This run uses the IHP SG13G2 PDK with a modified .lib file. The gates' delay, capacitance and power values were changed, so the results differ from those of the original IHP SG13G2. The other PDK files (.lef, .gds, wire RC) are unchanged.

[config.mk]
export PLATFORM = ihp-sg13g2
export DESIGN_NAME = mkmif_spi_flat
export DESIGN_NICKNAME = d
export VERILOG_FILES = /design/src/rtl/mkmif_spi_pkg.sv /design/src/rtl/mkmif_spi_if.sv /design/src/rtl/mkmif_spi_clkgen.sv /design/src/rtl/mkmif_spi.sv /design/src/flat_wrapper.sv
export SDC_FILE = /design/constraint.sdc
export NUM_CORES = 1
export LEC_CHECK = 0
export ABC_AREA = 1
export BUFFER_PORTS_ARGS = -buffer_cell sg13g2_buf_2
export CORE_ASPECT_RATIO = 1.2
export CORE_UTILIZATION = 57
export CTS_CLUSTER_DIAMETER = 30
export CTS_CLUSTER_SIZE = 5
export DETAILED_ROUTE_END_ITERATION = 16
export LIB_FILES = /design/modified/sg13g2_stdcell_typ_1p20V_25C.lib
export PLACE_DENSITY = 0.82
export SLEW_MARGIN = 20
export SYNTH_ARGS = -nofsm -noshare
export SYNTH_HDL_FRONTEND = slang
export SYNTH_SLANG_ARGS = --single-unit
[constraint.sdc]
create_clock -name clk -period 3.6 [get_ports clk]
set_clock_uncertainty 0.05 [all_clocks]
set_input_delay 0.18 -clock clk [delete_from_list [all_inputs] [get_ports clk]]
set_output_delay 0.18 -clock clk [all_outputs]
set_load 0.05 [all_outputs]
[src/rtl/mkmif_spi_pkg.sv]
// mkmif_spi_pkg: shared state encoding, 23K640 opcodes and width constants for the SPI engine
package mkmif_spi_pkg;
  localparam int FRAME_W = 56;
  localparam int RD_W    = 32;
  localparam int DIV_W   = 16;
  localparam int LEN_W   = 3;
  localparam int BITS_W  = 6;
  localparam logic [7:0] CMD_READ         = 8'h03;
  localparam logic [7:0] CMD_WRITE        = 8'h02;
  localparam logic [7:0] CMD_RDSR         = 8'h05;
  localparam logic [7:0] CMD_WRSR         = 8'h01;
  localparam logic [7:0] SEQ_MODE_NO_HOLD = 8'h41;
  typedef enum logic [2:0] {
    S_IDLE,
    S_NULL,
    S_CS_SETUP,
    S_SCLK_HIGH,
    S_SCLK_LOW,
    S_CS_HOLD,
    S_CS_GAP
  } state_t;
  function automatic logic [DIV_W-1:0] eff_div(input logic [DIV_W-1:0] div);
    return (div == '0) ? DIV_W'(1) : div;
  endfunction
endpackage

[src/rtl/mkmif_spi_if.sv]
// mkmif_spi_if: control handshake and SPI pins between the MKM control FSM, the engine and the SRAM
interface mkmif_spi_if;
  logic        set;
  logic        start;
  logic [2:0]  length;
  logic [15:0] divisor;
  logic        ready;
  logic [55:0] wr_data;
  logic [31:0] rd_data;
  logic        spi_sclk;
  logic        spi_cs_n;
  logic        spi_do;
  logic        spi_di;
  modport slave (
    input  set, start, length, divisor, wr_data, spi_do,
    output ready, rd_data, spi_sclk, spi_cs_n, spi_di
  );
  modport master (
    output set, start, length, divisor, wr_data, spi_do,
    input  ready, rd_data, spi_sclk, spi_cs_n, spi_di
  );
endinterface

[src/rtl/mkmif_spi_clkgen.sv]
// mkmif_spi_clkgen: d-cycle phase timer; tick_o marks the last cycle of each phase
module mkmif_spi_clkgen
  import mkmif_spi_pkg::*;
(
  input  logic             clk,
  input  logic             reset_n,
  input  logic             restart_i,
  input  logic             enable_i,
  input  logic [DIV_W-1:0] d_i,
  output logic             tick_o
);
  logic [DIV_W-1:0] cnt_q, cnt_d;
  assign tick_o = enable_i && (cnt_q == d_i - DIV_W'(1));
  always_comb cnt_d = restart_i ? '0 : !enable_i ? cnt_q : tick_o ? '0 : cnt_q + DIV_W'(1);
  always_ff @(posedge clk or negedge reset_n)
    if (!reset_n) cnt_q <= '0;
    else cnt_q <= cnt_d;
endmodule

[src/rtl/mkmif_spi.sv]
// mkmif_spi: SPI mode-0 master shifting a byte-framed command out to a 23K640 SRAM
// MKMIF_SPI_CS_GAP_EN adds a d-cycle deselect gap after every frame before ready returns.
module mkmif_spi
  import mkmif_spi_pkg::*;
(
  input logic        clk,
  input logic        reset_n,
  mkmif_spi_if.slave bus
);
  state_t             state_q, state_d;
  logic [FRAME_W-1:0] frame_q, frame_d;
  logic [LEN_W-1:0]   len_q, len_d;
  logic [BITS_W-1:0]  bits_q, bits_d;
  logic [DIV_W-1:0]   d_q, d_d;
  logic [RD_W-1:0]    rd_q, rd_d;
  logic [LEN_W-1:0]   go_len;
  logic               idle, tick;
  assign idle = state_q inside {S_IDLE, S_NULL};
  mkmif_spi_clkgen u_clkgen (
    .clk       (clk),
    .reset_n   (reset_n),
    .restart_i (idle),
    .enable_i  (!idle),
    .d_i       (d_q),
    .tick_o    (tick)
  );
  // a same-cycle set+start launches with the freshly loaded length
  assign go_len = bus.set ? bus.length : len_q;
  always_comb begin
    state_d = state_q;
    frame_d = frame_q;
    len_d   = len_q;
    bits_d  = bits_q;
    d_d     = d_q;
    rd_d    = rd_q;
    unique case (state_q)
      S_IDLE: begin
        if (bus.set) begin
          frame_d = bus.wr_data;
          len_d   = bus.length;
        end
        if (bus.start) begin
          d_d     = eff_div(bus.divisor);
          bits_d  = {go_len, 3'b000};
          state_d = (go_len == '0) ? S_NULL : S_CS_SETUP;
        end
      end
      S_NULL: state_d = S_IDLE;
      S_CS_SETUP: state_d = tick ? S_SCLK_HIGH : S_CS_SETUP;
      S_SCLK_HIGH: if (tick) begin
        rd_d    = {rd_q[RD_W-2:0], bus.spi_do};
        frame_d = frame_q << 1;
        bits_d  = bits_q - BITS_W'(1);
        state_d = (bits_q == BITS_W'(1)) ? S_CS_HOLD : S_SCLK_LOW;
      end
      S_SCLK_LOW: state_d = tick ? S_SCLK_HIGH : S_SCLK_LOW;
`ifdef MKMIF_SPI_CS_GAP_EN
      S_CS_HOLD: state_d = tick ? S_CS_GAP : S_CS_HOLD;
`else
      S_CS_HOLD: state_d = tick ? S_IDLE : S_CS_HOLD;
`endif
      S_CS_GAP: state_d = tick ? S_IDLE : S_CS_GAP;
      default: state_d = S_IDLE;
    endcase
  end
  always_ff @(posedge clk or negedge reset_n)
    if (!reset_n) begin
      state_q <= S_IDLE;
      frame_q <= '0;
      len_q   <= '0;
      bits_q  <= '0;
      d_q     <= DIV_W'(1);
      rd_q    <= '0;
    end else begin
      state_q <= state_d;
      frame_q <= frame_d;
      len_q   <= len_d;
      bits_q  <= bits_d;
      d_q     <= d_d;
      rd_q    <= rd_d;
    end
  // pins decode straight from state so reset drops chip select without waiting for a clock
  assign bus.ready    = state_q == S_IDLE;
  assign bus.spi_sclk = state_q == S_SCLK_HIGH;
  assign bus.spi_cs_n = !(state_q inside {S_CS_SETUP, S_SCLK_HIGH, S_SCLK_LOW, S_CS_HOLD});
  assign bus.spi_di   = (state_q inside {S_CS_SETUP, S_SCLK_HIGH, S_SCLK_LOW}) && frame_q[FRAME_W-1];
  assign bus.rd_data  = rd_q;
endmodule
[src/flat_wrapper.sv]
// flat-port wrapper written by rule: the top's interface ports become plain ports
module mkmif_spi_flat import mkmif_spi_pkg::*;
  (clk, reset_n, bus_set, bus_start, bus_length, bus_divisor, bus_wr_data, bus_spi_do, bus_ready, bus_rd_data, bus_spi_sclk, bus_spi_cs_n, bus_spi_di);
  mkmif_spi_if bus_i ();
  input logic clk;
  input logic reset_n;
  input wire logic [$bits(bus_i.set)-1:0] bus_set;
  input wire logic [$bits(bus_i.start)-1:0] bus_start;
  input wire logic [$bits(bus_i.length)-1:0] bus_length;
  input wire logic [$bits(bus_i.divisor)-1:0] bus_divisor;
  input wire logic [$bits(bus_i.wr_data)-1:0] bus_wr_data;
  input wire logic [$bits(bus_i.spi_do)-1:0] bus_spi_do;
  output wire logic [$bits(bus_i.ready)-1:0] bus_ready;
  output wire logic [$bits(bus_i.rd_data)-1:0] bus_rd_data;
  output wire logic [$bits(bus_i.spi_sclk)-1:0] bus_spi_sclk;
  output wire logic [$bits(bus_i.spi_cs_n)-1:0] bus_spi_cs_n;
  output wire logic [$bits(bus_i.spi_di)-1:0] bus_spi_di;
  assign bus_i.set = bus_set;
  assign bus_i.start = bus_start;
  assign bus_i.length = bus_length;
  assign bus_i.divisor = bus_divisor;
  assign bus_i.wr_data = bus_wr_data;
  assign bus_i.spi_do = bus_spi_do;
  assign bus_ready = bus_i.ready;
  assign bus_rd_data = bus_i.rd_data;
  assign bus_spi_sclk = bus_i.spi_sclk;
  assign bus_spi_cs_n = bus_i.spi_cs_n;
  assign bus_spi_di = bus_i.spi_di;
  mkmif_spi u_core (.clk(clk), .reset_n(reset_n), .bus(bus_i));
endmodule
[ihp-sg13g2_excerpts/config.mk]
# Excerpt of ihp-sg13g2/config.mk
# The design's config.mk overrides what is set with ?=.
export DONT_USE_CELLS += \
sg13g2_lgcp_1 \
sg13g2_sighold \
sg13g2_slgcp_1 \
sg13g2_dfrbp_2
export IO_PLACER_V ?= Metal2
export IO_PLACER_H ?= Metal3
export CORE_MARGIN ?= 17.5
export PLACE_DENSITY ?= 0.65
export MIN_ROUTING_LAYER    ?= Metal2
export MAX_ROUTING_LAYER    ?= Metal5
[ihp-sg13g2_excerpts/tech.lef]
# Excerpt of ihp-sg13g2/lef/sg13g2_tech.lef
LAYER Metal1
  TYPE ROUTING ;
  DIRECTION HORIZONTAL ;
  PITCH 0.42 ;
  WIDTH 0.16 ;
END Metal1
LAYER Metal2
  TYPE ROUTING ;
  DIRECTION VERTICAL ;
  PITCH 0.48 ;
  WIDTH 0.20 ;
END Metal2
LAYER Metal3
  TYPE ROUTING ;
  DIRECTION HORIZONTAL ;
  PITCH 0.42 ;
  WIDTH 0.20 ;
END Metal3
LAYER Metal4
  TYPE ROUTING ;
  DIRECTION VERTICAL ;
  PITCH 0.48 ;
  WIDTH 0.20 ;
END Metal4
LAYER Metal5
  TYPE ROUTING ;
  DIRECTION HORIZONTAL ;
  PITCH 0.42 ;
  WIDTH 0.20 ;
END Metal5
# Excerpt of ihp-sg13g2/lef/sg13g2_stdcell.lef
SITE CoreSite
  CLASS CORE ;
  SIZE 0.48 BY 3.78 ;
END CoreSite
[ihp-sg13g2_excerpts/setRC.tcl]
# Excerpt of ihp-sg13g2/setRC.tcl
# kohm/um and pF/um, for estimates until the routed wires are extracted.
set_layer_rc -layer Metal2 -resistance 2.53519E-03 -capacitance 1.69121E-04
set_layer_rc -layer Metal3 -resistance 1.54329E-03 -capacitance 1.82832E-04
set_layer_rc -layer Metal4 -resistance 6.31424E-04 -capacitance 1.66454E-04
set_layer_rc -layer Metal5 -resistance 6.84051E-04 -capacitance 8.57431E-05
set_wire_rc -signal -resistance 2.07259E-03 -capacitance 1.73072E-04
set_wire_rc -clock -resistance 2.48603E-03 -capacitance 1.44812E-04
[ihp-sg13g2_excerpts/modified/cells.lib]
/* modified .lib: these are not the original PDK's values */
/* An excerpt, not the whole library; the values are the modified ones that the flow read. It holds,
   for a selection of cell families, the type with the most total area after synthesis of run 1.
   Some cells of the worst setup path after layout of run 1 are included. Delay tables are given for
   some arcs of that path, cut to the rows and columns near its slews and loads. The other tables
   are samples, cut to their first index points. Everything else is left out. */
/* /design/modified/sg13g2_stdcell_typ_1p20V_25C.lib (modified) */
library (sg13g2_stdcell_typ_1p20V_25C) {
  delay_model : table_lookup;
  capacitive_load_unit (1,pf);
  leakage_power_unit : "1pW";
  time_unit : "1ns";
  voltage_unit : "1V";
  nom_voltage : 1.2;
  power_lut_template (POWER_7x7ds1) {
    variable_1 : input_transition_time;
    variable_2 : total_output_net_capacitance;
  }
  lu_table_template (TIMING_DELAY_7x7ds1) {
    variable_1 : input_net_transition;
    variable_2 : total_output_net_capacitance;
  }
  power_lut_template (passive_POWER_7x1ds1) {
    variable_1 : input_transition_time;
  }
  cell (sg13g2_a21oi_1) {
    area : 9.072;
    cell_leakage_power : 278.179;
    pin (Y) {
      direction : "output";
      function : "!((A1*A2)+B1)";
      max_capacitance : 0.3;
      timing () {
        related_pin : "A1";
        timing_sense : negative_unate;
        timing_type : combinational;
        cell_rise (TIMING_DELAY_7x7ds1) {
          index_1 ("0.0186, 0.0966");
          index_2 ("0.001, 0.0234");
          values ( \
            "0.0633288, 0.241249", \
            "0.0980745, 0.285069" \
          );
        }
      }
    }
    pin (A1) {
      direction : "input";
      capacitance : 0.00334545;
      rise_capacitance : 0.00331437;
      fall_capacitance : 0.00337653;
    }
    pin (A2) {
      direction : "input";
      capacitance : 0.00338493;
      rise_capacitance : 0.00343636;
      fall_capacitance : 0.00333351;
    }
    pin (B1) {
      direction : "input";
      capacitance : 0.0031949;
      rise_capacitance : 0.00327317;
      fall_capacitance : 0.00311665;
    }
  }
  cell (sg13g2_and2_1) {
    area : 9.072;
    cell_leakage_power : 217.424;
    pin (X) {
      direction : "output";
      function : "(A*B)";
      max_capacitance : 0.3;
      timing () {
        related_pin : "A";
        timing_sense : positive_unate;
        timing_type : combinational;
        cell_rise (TIMING_DELAY_7x7ds1) {
          index_1 ("0.0186, 0.0966");
          index_2 ("0.001, 0.0234, 0.039");
          values ( \
            "0.0762421, 0.155344, 0.205603", \
            "0.11326, 0.193482, 0.243653" \
          );
        }
      }
    }
    pin (A) {
      direction : "input";
      capacitance : 0.00188149;
      rise_capacitance : 0.00188283;
      fall_capacitance : 0.00188015;
    }
    pin (B) {
      direction : "input";
      capacitance : 0.00187673;
      rise_capacitance : 0.00191623;
      fall_capacitance : 0.00183723;
    }
  }
  cell (sg13g2_buf_16) {
    area : 45.36;
    cell_leakage_power : 1925.69;
    pin (X) {
      direction : "output";
      function : "A";
      max_capacitance : 4.8;
    }
    pin (A) {
      direction : "input";
      capacitance : 0.0184139;
      rise_capacitance : 0.0187227;
      fall_capacitance : 0.0181051;
    }
  }
  cell (sg13g2_buf_8) {
    area : 23.5872;
    pin (X) {
      direction : "output";
      function : "A";
      max_capacitance : 2.4;
      timing () {
        related_pin : "A";
        timing_sense : positive_unate;
        timing_type : combinational;
        cell_rise (TIMING_DELAY_7x7ds1) {
          index_1 ("0.0186, 0.0966");
          index_2 ("0.001, 0.1872");
          values ( \
            "0.0726315, 0.167324", \
            "0.121782, 0.218004" \
          );
        }
      }
    }
    pin (A) {
      direction : "input";
      capacitance : 0.00925104;
      rise_capacitance : 0.00940556;
      fall_capacitance : 0.00909654;
    }
  }
  cell (sg13g2_dfrbpq_1) {
    area : 48.9888;
    cell_leakage_power : 847.457;
    pin (Q) {
      direction : "output";
      function : "IQ";
      max_capacitance : 0.3;
    }
    pin (CLK) {
      direction : "input";
      capacitance : 0.00229883;
      rise_capacitance : 0.00246456;
      fall_capacitance : 0.00210549;
      internal_power () {
        rise_power (passive_POWER_7x1ds1) {
          index_1 ("0.0186, 0.0966");
          values ( \
            "0.00596527, 0.00575667" \
          );
        }
      }
    }
    pin (D) {
      direction : "input";
      capacitance : 0.00117828;
      rise_capacitance : 0.00116991;
      fall_capacitance : 0.00118667;
    }
    pin (RESET_B) {
      direction : "input";
      capacitance : 0.00422193;
      rise_capacitance : 0.00423017;
      fall_capacitance : 0.00421506;
    }
    ff (IQ,IQN) {
      clear : "RESET_B'";
      clocked_on : "CLK";
      next_state : "D";
    }
  }
  cell (sg13g2_dfrbpq_2) {
    area : 50.8032;
    pin (Q) {
      direction : "output";
      function : "IQ";
      max_capacitance : 0.6;
      timing () {
        related_pin : "CLK";
        timing_sense : non_unate;
        timing_type : rising_edge;
        cell_rise (TIMING_DELAY_7x7ds1) {
          index_1 ("0.0186, 0.0966");
          index_2 ("0.001, 0.0468");
          values ( \
            "0.278015, 0.397147", \
            "0.340346, 0.459463" \
          );
        }
      }
    }
    pin (CLK) {
      direction : "input";
      capacitance : 0.00230662;
      rise_capacitance : 0.00247263;
      fall_capacitance : 0.00211294;
    }
    pin (D) {
      direction : "input";
      capacitance : 0.00118132;
      rise_capacitance : 0.00117306;
      fall_capacitance : 0.00118959;
    }
    pin (RESET_B) {
      direction : "input";
      capacitance : 0.0042585;
      rise_capacitance : 0.0042671;
      fall_capacitance : 0.00425133;
    }
    ff (IQ,IQN) {
      clear : "RESET_B'";
      clocked_on : "CLK";
      next_state : "D";
    }
  }
  cell (sg13g2_inv_1) {
    area : 5.4432;
    cell_leakage_power : 159.398;
    pin (Y) {
      direction : "output";
      function : "!(A)";
      max_capacitance : 0.3;
    }
    pin (A) {
      direction : "input";
      capacitance : 0.00237998;
      rise_capacitance : 0.00242294;
      fall_capacitance : 0.00233704;
    }
  }
  cell (sg13g2_inv_2) {
    area : 7.2576;
    pin (Y) {
      direction : "output";
      function : "!(A)";
      max_capacitance : 0.6;
      timing () {
        related_pin : "A";
        timing_sense : negative_unate;
        timing_type : combinational;
        cell_rise (TIMING_DELAY_7x7ds1) {
          index_1 ("0.0966, 0.174");
          index_2 ("0.001, 0.0468");
          values ( \
            "0.0393863, 0.148258", \
            "0.048352, 0.187323" \
          );
        }
      }
    }
    pin (A) {
      direction : "input";
      capacitance : 0.00471015;
      rise_capacitance : 0.00479441;
      fall_capacitance : 0.00462588;
    }
  }
  cell (sg13g2_mux2_1) {
    area : 18.144;
    cell_leakage_power : 472.971;
    pin (X) {
      direction : "output";
      function : "(!S*A0)+(S*A1)";
      max_capacitance : 0.3;
      timing () {
        related_pin : "A0";
        timing_sense : positive_unate;
        timing_type : combinational;
        cell_rise (TIMING_DELAY_7x7ds1) {
          index_1 ("0.0186, 0.0966, 0.174");
          index_2 ("0.001, 0.0234");
          values ( \
            "0.119754, 0.2268", \
            "0.173586, 0.281136", \
            "0.210218, 0.319122" \
          );
        }
      }
    }
    pin (A0) {
      direction : "input";
      capacitance : 0.00214102;
      rise_capacitance : 0.00217372;
      fall_capacitance : 0.00210832;
    }
    pin (A1) {
      direction : "input";
      capacitance : 0.00222115;
      rise_capacitance : 0.00225371;
      fall_capacitance : 0.00218859;
    }
    pin (S) {
      direction : "input";
      capacitance : 0.00388874;
      rise_capacitance : 0.00392437;
      fall_capacitance : 0.0038531;
    }
  }
  cell (sg13g2_nand2_1) {
    area : 7.2576;
    cell_leakage_power : 207.989;
    pin (Y) {
      direction : "output";
      function : "!(A*B)";
      max_capacitance : 0.3;
      internal_power () {
        related_pin : "B";
        rise_power (POWER_7x7ds1) {
          index_1 ("0.0186, 0.0966");
          index_2 ("0.001, 0.0234");
          values ( \
            "0.000920712, 0.00099035", \
            "0.000848707, 0.000926098" \
          );
        }
      }
    }
    pin (A) {
      direction : "input";
      capacitance : 0.00225103;
      rise_capacitance : 0.00228356;
      fall_capacitance : 0.00221849;
    }
    pin (B) {
      direction : "input";
      capacitance : 0.00232293;
      rise_capacitance : 0.0024149;
      fall_capacitance : 0.00223096;
    }
  }
  cell (sg13g2_nand2_2) {
    area : 10.8864;
    pin (Y) {
      direction : "output";
      function : "!(A*B)";
      max_capacitance : 0.6;
      timing () {
        related_pin : "B";
        timing_sense : negative_unate;
        timing_type : combinational;
        cell_fall (TIMING_DELAY_7x7ds1) {
          index_1 ("0.0186, 0.0966");
          index_2 ("0.001, 0.0468, 0.078");
          values ( \
            "0.0479619, 0.190455, 0.285538", \
            "0.0820184, 0.243319, 0.339426" \
          );
        }
      }
    }
    pin (A) {
      direction : "input";
      capacitance : 0.00436146;
      rise_capacitance : 0.00443369;
      fall_capacitance : 0.00428924;
    }
    pin (B) {
      direction : "input";
      capacitance : 0.00445624;
      rise_capacitance : 0.0046428;
      fall_capacitance : 0.00426968;
    }
  }
  cell (sg13g2_nor2_1) {
    area : 7.2576;
    cell_leakage_power : 120.239;
    pin (Y) {
      direction : "output";
      function : "!(A+B)";
      max_capacitance : 0.3;
    }
    pin (A) {
      direction : "input";
      capacitance : 0.00297987;
      rise_capacitance : 0.00295194;
      fall_capacitance : 0.0030078;
    }
    pin (B) {
      direction : "input";
      capacitance : 0.00286068;
      rise_capacitance : 0.00293291;
      fall_capacitance : 0.00278843;
    }
  }
  cell (sg13g2_nor2_2) {
    area : 10.8864;
    pin (Y) {
      direction : "output";
      function : "!(A+B)";
      max_capacitance : 0.3;
      timing () {
        related_pin : "A";
        timing_sense : negative_unate;
        timing_type : combinational;
        cell_rise (TIMING_DELAY_7x7ds1) {
          index_1 ("0.0186, 0.0966, 0.174, 0.3294");
          index_2 ("0.001, 0.0234");
          values ( \
            "0.0634253, 0.170987", \
            "0.100992, 0.220406", \
            "0.120091, 0.258775", \
            "0.142712, 0.319558" \
          );
        }
      }
    }
    pin (A) {
      direction : "input";
      capacitance : 0.00568725;
      rise_capacitance : 0.00564245;
      fall_capacitance : 0.00573206;
    }
    pin (B) {
      direction : "input";
      capacitance : 0.00549223;
      rise_capacitance : 0.0056361;
      fall_capacitance : 0.00534836;
    }
  }
  cell (sg13g2_o21ai_1) {
    area : 9.072;
    cell_leakage_power : 172.23;
    pin (Y) {
      direction : "output";
      function : "!((A1+A2)*B1)";
      max_capacitance : 0.3;
      timing () {
        related_pin : "A2";
        timing_sense : negative_unate;
        timing_type : combinational;
        cell_rise (TIMING_DELAY_7x7ds1) {
          index_1 ("0.0186, 0.0966");
          index_2 ("0.001, 0.0234, 0.039");
          values ( \
            "0.079538, 0.294255, 0.440281", \
            "0.11954, 0.342709, 0.489214" \
          );
        }
      }
      internal_power () {
        related_pin : "B1";
        rise_power (POWER_7x7ds1) {
          index_1 ("0.0186, 0.0966, 0.174");
          index_2 ("0.001, 0.0234");
          values ( \
            "0.00144996, 0.00188966", \
            "0.00131865, 0.00168758", \
            "0.0014456, 0.00156373" \
          );
        }
      }
    }
    pin (A1) {
      direction : "input";
      capacitance : 0.0028321;
      rise_capacitance : 0.00290991;
      fall_capacitance : 0.00275429;
    }
    pin (A2) {
      direction : "input";
      capacitance : 0.0028061;
      rise_capacitance : 0.00296313;
      fall_capacitance : 0.00264907;
    }
    pin (B1) {
      direction : "input";
      capacitance : 0.00269609;
      rise_capacitance : 0.00277168;
      fall_capacitance : 0.0026205;
    }
  }
  cell (sg13g2_xnor2_1) {
    area : 14.5152;
    cell_leakage_power : 516.133;
    pin (Y) {
      direction : "output";
      function : "!(A^B)";
      max_capacitance : 0.3;
      timing () {
        related_pin : "B";
        timing_sense : non_unate;
        timing_type : combinational;
        cell_rise (TIMING_DELAY_7x7ds1) {
          index_1 ("0.174, 0.3294");
          index_2 ("0.001, 0.0234");
          values ( \
            "0.12953, 0.348191", \
            "0.162919, 0.431592" \
          );
        }
      }
    }
    pin (A) {
      direction : "input";
      capacitance : 0.00584666;
      rise_capacitance : 0.00588118;
      fall_capacitance : 0.00581214;
    }
    pin (B) {
      direction : "input";
      capacitance : 0.00529184;
      rise_capacitance : 0.00531399;
      fall_capacitance : 0.00526969;
    }
  }
}
The following results are with the modified .lib, not the original.
# The excerpt's cells in the synthesized netlist of run 1
# cell_type n total_area_um2
set synth_cell_usage {}
lappend synth_cell_usage {dfrbpq_1 132 6466.5}
lappend synth_cell_usage {nand2_1 260 1887.0}
lappend synth_cell_usage {o21ai_1 170 1542.2}
lappend synth_cell_usage {inv_1 142 772.9}
lappend synth_cell_usage {buf_16 5 226.8}
lappend synth_cell_usage {nor2_1 23 166.9}
lappend synth_cell_usage {buf_8 7 165.1}
lappend synth_cell_usage {xnor2_1 8 116.1}
lappend synth_cell_usage {nand2_2 6 65.3}
lappend synth_cell_usage {mux2_1 2 36.3}
lappend synth_cell_usage {a21oi_1 3 27.2}
lappend synth_cell_usage {nor2_2 2 21.8}
lappend synth_cell_usage {and2_1 2 18.1}
lappend synth_cell_usage {inv_2 2 14.5}
lappend synth_cell_usage {{types not in the excerpt (13)} 100 947.1}
lappend synth_cell_usage {{all cells} 864 12474.0}

# Cell delays on the worst setup path of the routed design of run 1
# With extracted wires. A load is pins plus wire; the timer also models wire resistance, so a delay can differ from the table's value at that load.
dict set report layout_path_start {
  path_type {flip-flop to flip-flop}
  launch_clock_arrival_ns 0.5071
}
# cell_type arc edges wire_delay_in_ns input_slew_ns load_cap_pF cell_delay_ns t_out_ns
set layout_path_arcs {}
lappend layout_path_arcs {dfrbpq_2 {CLK -> Q} {rise -> rise} 0.0000 0.0337 0.0201 0.3397 0.8467}
lappend layout_path_arcs {nand2_2 {B -> Y} {rise -> fall} 0.0003 0.0881 0.0110 0.1132 0.9602}
lappend layout_path_arcs {nor2_2 {A -> Y} {fall -> rise} 0.0001 0.0708 0.0110 0.1400 1.1003}
lappend layout_path_arcs {nand4_1 {A -> Y} {rise -> fall} 0.0002 0.1250 0.0126 0.2711 1.3716}
lappend layout_path_arcs {nor2_2 {A -> Y} {fall -> rise} 0.0002 0.2529 0.0068 0.1726 1.5444}
lappend layout_path_arcs {nand3_1 {A -> Y} {rise -> fall} 0.0000 0.1138 0.0079 0.1712 1.7157}
lappend layout_path_arcs {buf_4 {A -> X} {fall -> fall} 0.0001 0.1408 0.0283 0.1734 1.8892}
lappend layout_path_arcs {buf_1 {A -> X} {fall -> fall} 0.0002 0.0506 0.0098 0.1144 2.0038}
lappend layout_path_arcs {o21ai_1 {A2 -> Y} {fall -> rise} 0.0002 0.0516 0.0106 0.1898 2.1938}
lappend layout_path_arcs {nand2_1 {A -> Y} {rise -> fall} 0.0003 0.1945 0.0154 0.2268 2.4208}
lappend layout_path_arcs {xnor2_1 {B -> Y} {fall -> rise} 0.0004 0.1840 0.0030 0.1516 2.5728}
lappend layout_path_arcs {nand3_1 {C -> Y} {rise -> fall} 0.0000 0.1140 0.0065 0.1742 2.7470}
lappend layout_path_arcs {nor2b_2 {A -> Y} {fall -> rise} 0.0001 0.1298 0.0108 0.1451 2.8921}
lappend layout_path_arcs {nand3_1 {C -> Y} {rise -> fall} 0.0001 0.1238 0.0103 0.2123 3.1044}
lappend layout_path_arcs {inv_2 {A -> Y} {fall -> rise} 0.0001 0.1569 0.0054 0.0592 3.1636}
lappend layout_path_arcs {nand2_2 {A -> Y} {rise -> fall} 0.0000 0.0480 0.0116 0.0868 3.2504}
lappend layout_path_arcs {nand2_2 {A -> Y} {fall -> rise} 0.0001 0.0950 0.0109 0.0829 3.3334}
lappend layout_path_arcs {buf_8 {A -> X} {rise -> rise} 0.0001 0.0843 0.0774 0.1528 3.4863}
lappend layout_path_arcs {buf_8 {A -> X} {rise -> rise} 0.0010 0.0674 0.0762 0.1412 3.6285}
lappend layout_path_arcs {buf_16 {A -> X} {rise -> rise} 0.0017 0.0661 0.0417 0.1130 3.7432}
lappend layout_path_arcs {nand2_2 {A -> Y} {rise -> fall} 0.0006 0.0338 0.0059 0.0615 3.8052}
lappend layout_path_arcs {o21ai_1 {B1 -> Y} {fall -> rise} 0.0001 0.0651 0.0056 0.0796 3.8849}
dict set report layout_capture {
  arrival_time_ns 3.8850
  t_required_ns 3.8161
  path_slack_ns -0.0689
}

The following results are with the modified .lib, not the original.
==> out/results.txt, run 1 <==
latest clock arrival within the worst-skew pair -> 0.51 ns
number of sinks driven by the clock tree -> 132
setup repair after global routing missed its margin -> yes
remaining antenna violation count -> 0
count leader, synth -> sg13g2_nand2_1
number of storage elements in the synthesis netlist -> 132
slew margin rel. -> 78.9%
Final Max Tran Viols -> 0
max-cap violation count -> 0
detailed-route wire length per cell -> 22.9 µm
CTS root buffer -> sg13g2_buf_8
PortBufs -> 115
Critical Path RT -> 3.82 ns
most instantiated cells after synthesis -> sg13g2_nand2_1, sg13g2_o21ai_1, sg13g2_inv_1, sg13g2_dfrbpq_1, sg13g2_nand3_1
Core Box Area -> 21300 µm²
sequential area share after synthesis -> 51.8%
deepest level of the CTS H-tree -> 5
standard cell area after detailed placement -> 13500 µm²
sum of overflow across all layers after global routing -> 0
warning count from the yosys run -> 1
net count of the finished layout -> 1216
actual transition at the worst max-transition pin -> 0.528 ns
Metal4 layer usage reported by global route -> 0.602%
dpl ws -> 0.0309 ns
post-route design area -> 16700 µm²
CTS Buf Count -> 49
# Taps -> 0
average size of a mapped cell -> 14.4 µm²
horizontal extent of the die -> 170 µm
count of different cell masters after synthesis -> 27
final weighted congestion in routability-driven placement -> 0.514
outcome -> finished with violations
effective utilization at floorplan -> 58.5%
end-of-flow core utilization -> 78.4%
remaining design rule violation count -> 0
global-route wire length before repair -> 38.3 mm
violations in the final reports -> max-fanout violations, negative setup slack
max frequency -> 273 MHz
Static Leakage -> 798 nW
worst setup margin -> -0.0689 ns
global routing Metal2 resource utilization -> 25.3%
DR vias/cell -> 5.73
first-pass detailed-route iteration total -> 4
die area -> 33500 µm²
combinational power share -> 2.9%
grt Metal3 use -> 14.5%
number of DRC markers after the initial detailed-route iteration -> 398
synthesized instance count -> 864
diode insertion count for antenna repair -> 0
highest fanout seen on the critical path -> 8
share of layout cells above drive strength 1 -> 23.6%
number of setup violations in the final report -> 47
DIE HEIGHT -> 197 µm
pin count of the biggest net entering global routing -> 17
post-DP HPWL -> 16.4 mm
number of fill cells -> 793
initial antenna violation count -> 0
vias in the first global route -> 6184
area overhead of the layout relative to synthesis -> 34.1%
cell types with the largest area share after synthesis -> sg13g2_dfrbpq_1, sg13g2_nand2_1, sg13g2_o21ai_1, sg13g2_inv_1, sg13g2_nand3_1
GRT Resource Usage Total -> 9.81%
summed negative setup slack over all endpoints -> -1.30 ns
Clock Path Buffers -> 3
Core Rows -> 42
worst min path class -> primary input to flip-flop
routed wire length -> 26.0 mm
startpoint type of the worst setup path -> flip-flop
CTS clock-pin slew for the worst setup and hold paths -> 0.03 ns
final number of hold-violating endpoints -> 0
post-route minimum period -> 3.67 ns
Sw Ratio -> 23.0%
clock group share of total power -> 56.7%
cell type with the highest aggregate area in the netlist -> sg13g2_dfrbpq_1
endpoint kind of the worst setup timing path -> flip-flop
share of Yosys cell area claimed by the top area cell type -> 51.8%
net count of the mapped netlist -> 944
switching component of the power -> 567 µW
pwr/cell area -> 148 nW/µm²
Data arrival, critical path -> 3.88 ns
mapped cell area -> 12500 µm²
type of the setup path with the least slack -> flip-flop to flip-flop
CTS tree -> done
final total power -> 2.47 mW
Ports -> 116
Vias -> 6516
sequential cell fraction of total power -> 40.5%
max-fanout violation count -> 1
portion of the clock cycle consumed by the worst path in the final layout -> 102%
main flop type after synthesis -> sg13g2_dfrbpq_1
internal power -> 1.90 mW
largest voltage drop on the vdd net -> 7.40 mV
gr busiest metal -> Metal2
cell usage in the layout (no fill, tap or decap), drive strengths merged, types with 7 or more instances in the layout:
master       instances
buf                263
nand2              266
dfrbpq             132
inv                146
nand2b               7
nand3               37
o21ai              170
nor2                25
dlygate4sd3         51
xnor2                8
nand4               12
power by group through the flow:
stage	logic, mW	registers (mW)	clock network (mW)
after floorplan	0.00239	1.01	0
after global placement	0.0441	1.01	0
after detailed placement	0.0450	1.01	0
after CTS	0.0681	1.00	1.40
after global routing	0.0775	0.999	1.48
final	0.0704	1.00	1.40
critical path: stages (launching register included):
cell	delay, ns
sg13g2_dfrbpq_2	0.34
sg13g2_nand2_2	0.11
sg13g2_nor2_2	0.14
sg13g2_nand4_1	0.27
sg13g2_nor2_2	0.17
sg13g2_nand3_1	0.17
sg13g2_buf_4	0.17
sg13g2_buf_1	0.11
sg13g2_o21ai_1	0.19
sg13g2_nand2_1	0.23
sg13g2_xnor2_1	0.15
sg13g2_nand3_1	0.17
sg13g2_nor2b_2	0.15
sg13g2_nand3_1	0.21
sg13g2_inv_2	0.06
sg13g2_nand2_2	0.09
sg13g2_nand2_2	0.08
sg13g2_buf_8	0.15
sg13g2_buf_8	0.14
sg13g2_buf_16	0.11
sg13g2_nand2_2	0.06
sg13g2_o21ai_1	0.08
cell families after synthesis:
group / after synthesis / share of synthesized area [%]
and+or+nand+nor: 361 / 22.7
AOI/OAI and AO/OA: 175 / 12.8
DFF: 132 / 51.8
xor gates and xnor gates: 8 / 0.931
buffers and inverters: 186 / 11.5
muxes: 2 / 0.291
per-stage QoR:
stage | instances | hold slack (ns)
finish | 1138 | 0.0180
global route | 1138 | 0.00565
CTS | 1127 | 0.00176
detailed placement | 1021 | 0.390
global placement | 1021 | 0.377
floorplan | 864 | 0.282
worst paths after layout:
check | start | endpoint | slack, ns | depth (start not counted)
min | bus_wr_data[14] | u_core.frame_q[14] | 0.02 | 5
max reg2reg | u_core.d_q[0] | u_core.frame_q[7] | -0.07 | 21
max | u_core.d_q[0] | u_core.frame_q[7] | -0.07 | 21
min in group asynchronous | reset_n | u_core.frame_q[49] | 0.22 | 2
min reg2reg | u_core.frame_q[33] | u_core.frame_q[33] | 0.42 | 2
max in group asynchronous | reset_n | u_core.d_q[5] | 2.51 | 4
flip-flops by register name, summed over array words and instances, names as in the netlist:
signal and flops:
u_core.frame_q 56, u_core.bus.rd_data 32, u_core.d_q 16, u_core.u_clkgen.cnt_q 16, u_core.bits_q 6, u_core.len_q 3, u_core.state_q 3
cell type report:
class | instances | area, µm² | share of cell area, %
Inverter | 146 | 815 | 4.87
Sequential cell | 132 | 6470 | 38.7
Timing Repair Buffer | 261 | 3140 | 18.8
Clock buffer | 53 | 1530 | 9.17
Multi-Input combinational cell | 546 | 4760 | 28.5
metal layers:
metal	wire length [µm]	part of all wire, %	vias up
Metal1	-	-	3378
Metal2	13700	53	2890
Metal3	10600	41	246
Metal4	1750	6.7	2
Metal5	6	0.023	-
timing repair:
action / in CTS / in global routing
setup endpoints to repair: 23 / 113
setup buffers: 2 / 13
gates resized for setup: 1 / 121
hold buffers: 51 / 0
endpoints found under the hold margin: 50 / 0
pin swaps: 1 / 13
Note: power is estimated with default switching activity, not from simulation.
==> run 2, diff against run 1 <==
SKIP_LAST_GASP = 1   (was not set)
The following results are with the modified .lib, not the original.
==> out/results.txt, run 2 (synthesized netlist as in run 1, its figures left out) <==
max-cap violation count -> 0 (unchanged)
number of setup violations in the final report -> 49 (was 47)
startpoint of the worst register-to-register path -> u_core.d_q[0] (unchanged)
standard cell area after detailed placement -> 13500 µm² (unchanged)
Clock Path Buffers -> 3 (unchanged)
# Taps -> 0 (unchanged)
pin count of the biggest net entering global routing -> 17 (unchanged)
actual transition at the worst max-transition pin -> 0.530 ns (was 0.528 ns)
commonest non-fill, non-tap cells in the layout -> sg13g2_nand2_1, sg13g2_o21ai_1, sg13g2_inv_1 (unchanged)
number of sinks driven by the clock tree -> 132 (unchanged)
initial antenna violation count -> 0 (unchanged)
Core Rows -> 42 (unchanged)
Critical Path RT -> 3.82 ns (about the same)
endpoint kind of the worst setup timing path -> flip-flop (unchanged)
max frequency -> 272 MHz (was 273 MHz)
pwr/cell area -> 148 nW/µm² (about the same)
net count of the finished layout -> 1216 (unchanged)
CTS clock-pin slew for the worst setup and hold paths -> 0.03 ns (about the same)
Final Max Tran Viols -> 0 (unchanged)
detailed-route wire length per cell -> 22.9 µm (about the same)
Sw Ratio -> 22.9% (was 23.0%)
highest fanout seen on the critical path -> 8 (unchanged)
effective utilization at floorplan -> 58.5% (unchanged)
number of DRC markers after the initial detailed-route iteration -> 416 (was 398)
clock group share of total power -> 56.7% (about the same)
Core Box Area -> 21300 µm² (unchanged)
DR vias/cell -> 5.74 (was 5.73)
CTS tree -> done (unchanged)
remaining design rule violation count -> 0 (unchanged)
switching component of the power -> 566 µW (was 567 µW)
sequential cell fraction of total power -> 40.5% (about the same)
outcome -> finished with violations (unchanged)
Vias -> 6528 (was 6516)
dpl cells -> 1021 (unchanged)
GRT Resource Usage Total -> 9.81% (unchanged)
post-route minimum period -> 3.67 ns (about the same)
Static Leakage -> 797 nW (was 798 nW)
deepest level of the CTS H-tree -> 5 (unchanged)
setup repair after global routing missed its margin -> yes (unchanged)
end-of-flow core utilization -> 78.4% (about the same)
dpl ws -> 0.0309 ns (unchanged)
number of fill cells -> 794 (was 793)
slew margin rel. -> 78.8% (was 78.9%)
Ports -> 116 (unchanged)
internal power -> 1.90 mW (about the same)
startpoint type of the worst setup path -> flip-flop (unchanged)
combinational power share -> 2.9% (about the same)
area overhead of the layout relative to synthesis -> 34.0% (was 34.1%)
routed wire length -> 26.1 mm (was 26.0 mm)
diode insertion count for antenna repair -> 0 (unchanged)
summed negative setup slack over all endpoints -> -1.47 ns (was -1.30 ns)
PortBufs -> 115 (unchanged)
vias in the first global route -> 6184 (unchanged)
post-route design area -> 16700 µm² (about the same)
horizontal extent of the die -> 170 µm (unchanged)
post-DP HPWL -> 16.4 mm (unchanged)
leading cell type in the layout, fill and taps excluded -> sg13g2_nand2_1 (unchanged)
Data arrival, critical path -> 3.89 ns (was 3.88 ns)
sum of overflow across all layers after global routing -> 0 (unchanged)
first-pass detailed-route iteration total -> 4 (unchanged)
worst hold-check slack -> 0.0179 ns (was 0.0180 ns)
global-route wire length before repair -> 38.3 mm (unchanged)
CTS root buffer -> sg13g2_buf_8 (unchanged)
flip-flop count of the largest register, all copies and words added -> 56 (unchanged)
portion of the clock cycle consumed by the worst path in the final layout -> 102% (about the same)
max-fanout violation count -> 1 (unchanged)
latest clock arrival within the worst-skew pair -> 0.51 ns (about the same)
worst min path class -> primary input to flip-flop (unchanged)
post-route insts no fill -> 1138 (unchanged)
die area -> 33500 µm² (unchanged)
Setup crit start -> u_core.d_q[0] (unchanged)
final weighted congestion in routability-driven placement -> 0.514 (unchanged)
CTS Buf Count -> 49 (unchanged)
type of the setup path with the least slack -> flip-flop to flip-flop (unchanged)
remaining antenna violation count -> 0 (unchanged)
min-delay src -> bus_wr_data[14] (unchanged)
DIE HEIGHT -> 197 µm (unchanged)
worst setup margin -> -0.0717 ns (was -0.0689 ns)
violations in the final reports -> max-fanout violations, negative setup slack (unchanged)
register containing the most flip-flops in the final layout -> u_core.frame_q (unchanged)
final number of hold-violating endpoints -> 0 (unchanged)
share of layout cells above drive strength 1 -> 23.6% (about the same)
largest voltage drop on the vdd net -> 7.42 mV (was 7.40 mV)
final total power -> 2.47 mW (about the same)
run 2: cell types whose count changed in the layout (fill, tap and decap cells not counted):
| cell | change |
|---|---|
| sg13g2_nand2_1 | +1 |
| sg13g2_nand2_2 | -1 |
run 2: timing repair:
action / CTS / global route
resized for setup: 1 / 120
setup buffers: 2 / 13
endpoints found under the setup margin: 23 / 113
gates cloned: 0 / 0
pin swaps: 1 / 13
hold buffers: 51 / 0
endpoints found under the hold margin: 50 / 0
run 2: layer usage:
layer / GRT usage, % / vias to the layer above / wire length, µm / part of all wire [%]
Metal1: - / 3379 / - / -
Metal4: 0.602 / 2 / 1760 / 6.7
Metal5: 0 / - / 6 / 0.023
Metal3: 14.5 / 245 / 10600 / 41
Metal2: 25.3 / 2902 / 13700 / 53
run 2: power by group through the flow:
stage                     Sequential [mW]  Combinational [mW]  Clock [mW]
after floorplan                      1.01             0.00239           0
after global placement               1.01              0.0441           0
after detailed placement             1.01              0.0450           0
after CTS                            1.00              0.0681        1.40
after global routing                0.999              0.0775        1.48
final                                1.00              0.0704        1.40
run 2: layout make-up:
| type | instances | area [µm²] | area share (%) |
|---|---|---|---|
| flip-flops and latches | 132 | 6470 | 38.7 |
| multi-input cells | 546 | 4760 | 28.5 |
| repair buffers | 261 | 3140 | 18.8 |
| clock buffers | 53 | 1530 | 9.17 |
| inverters | 146 | 815 | 4.87 |
run 2: worst max-delay path: stages (launching register included):
cell and delay, ns:
sg13g2_dfrbpq_2 0.34, sg13g2_nand2_2 0.11, sg13g2_nor2_2 0.14, sg13g2_nand4_1 0.27, sg13g2_nor2_2 0.17, sg13g2_nand3_1 0.17
sg13g2_buf_4 0.18, sg13g2_buf_1 0.11, sg13g2_o21ai_1 0.19, sg13g2_nand2_1 0.23, sg13g2_xnor2_1 0.15, sg13g2_nand3_1 0.17
sg13g2_nor2b_2 0.15, sg13g2_nand3_1 0.21, sg13g2_inv_2 0.06, sg13g2_nand2_2 0.09, sg13g2_nand2_2 0.08, sg13g2_buf_8 0.15
sg13g2_buf_8 0.14, sg13g2_buf_16 0.11, sg13g2_nand2_2 0.06, sg13g2_o21ai_1 0.08
run 2: path summary, 6_finish.rpt:
path                                       to  slack, ns  cells past startpoint
min in group asynchronous  u_core.frame_q[49]       0.22                      2
hold reg to reg            u_core.frame_q[33]       0.42                      2
hold / removal             u_core.frame_q[14]       0.02                      5
setup / recovery            u_core.frame_q[7]      -0.07                     21
max in group asynchronous       u_core.d_q[1]       2.52                      4
setup reg to reg            u_core.frame_q[7]      -0.07                     21
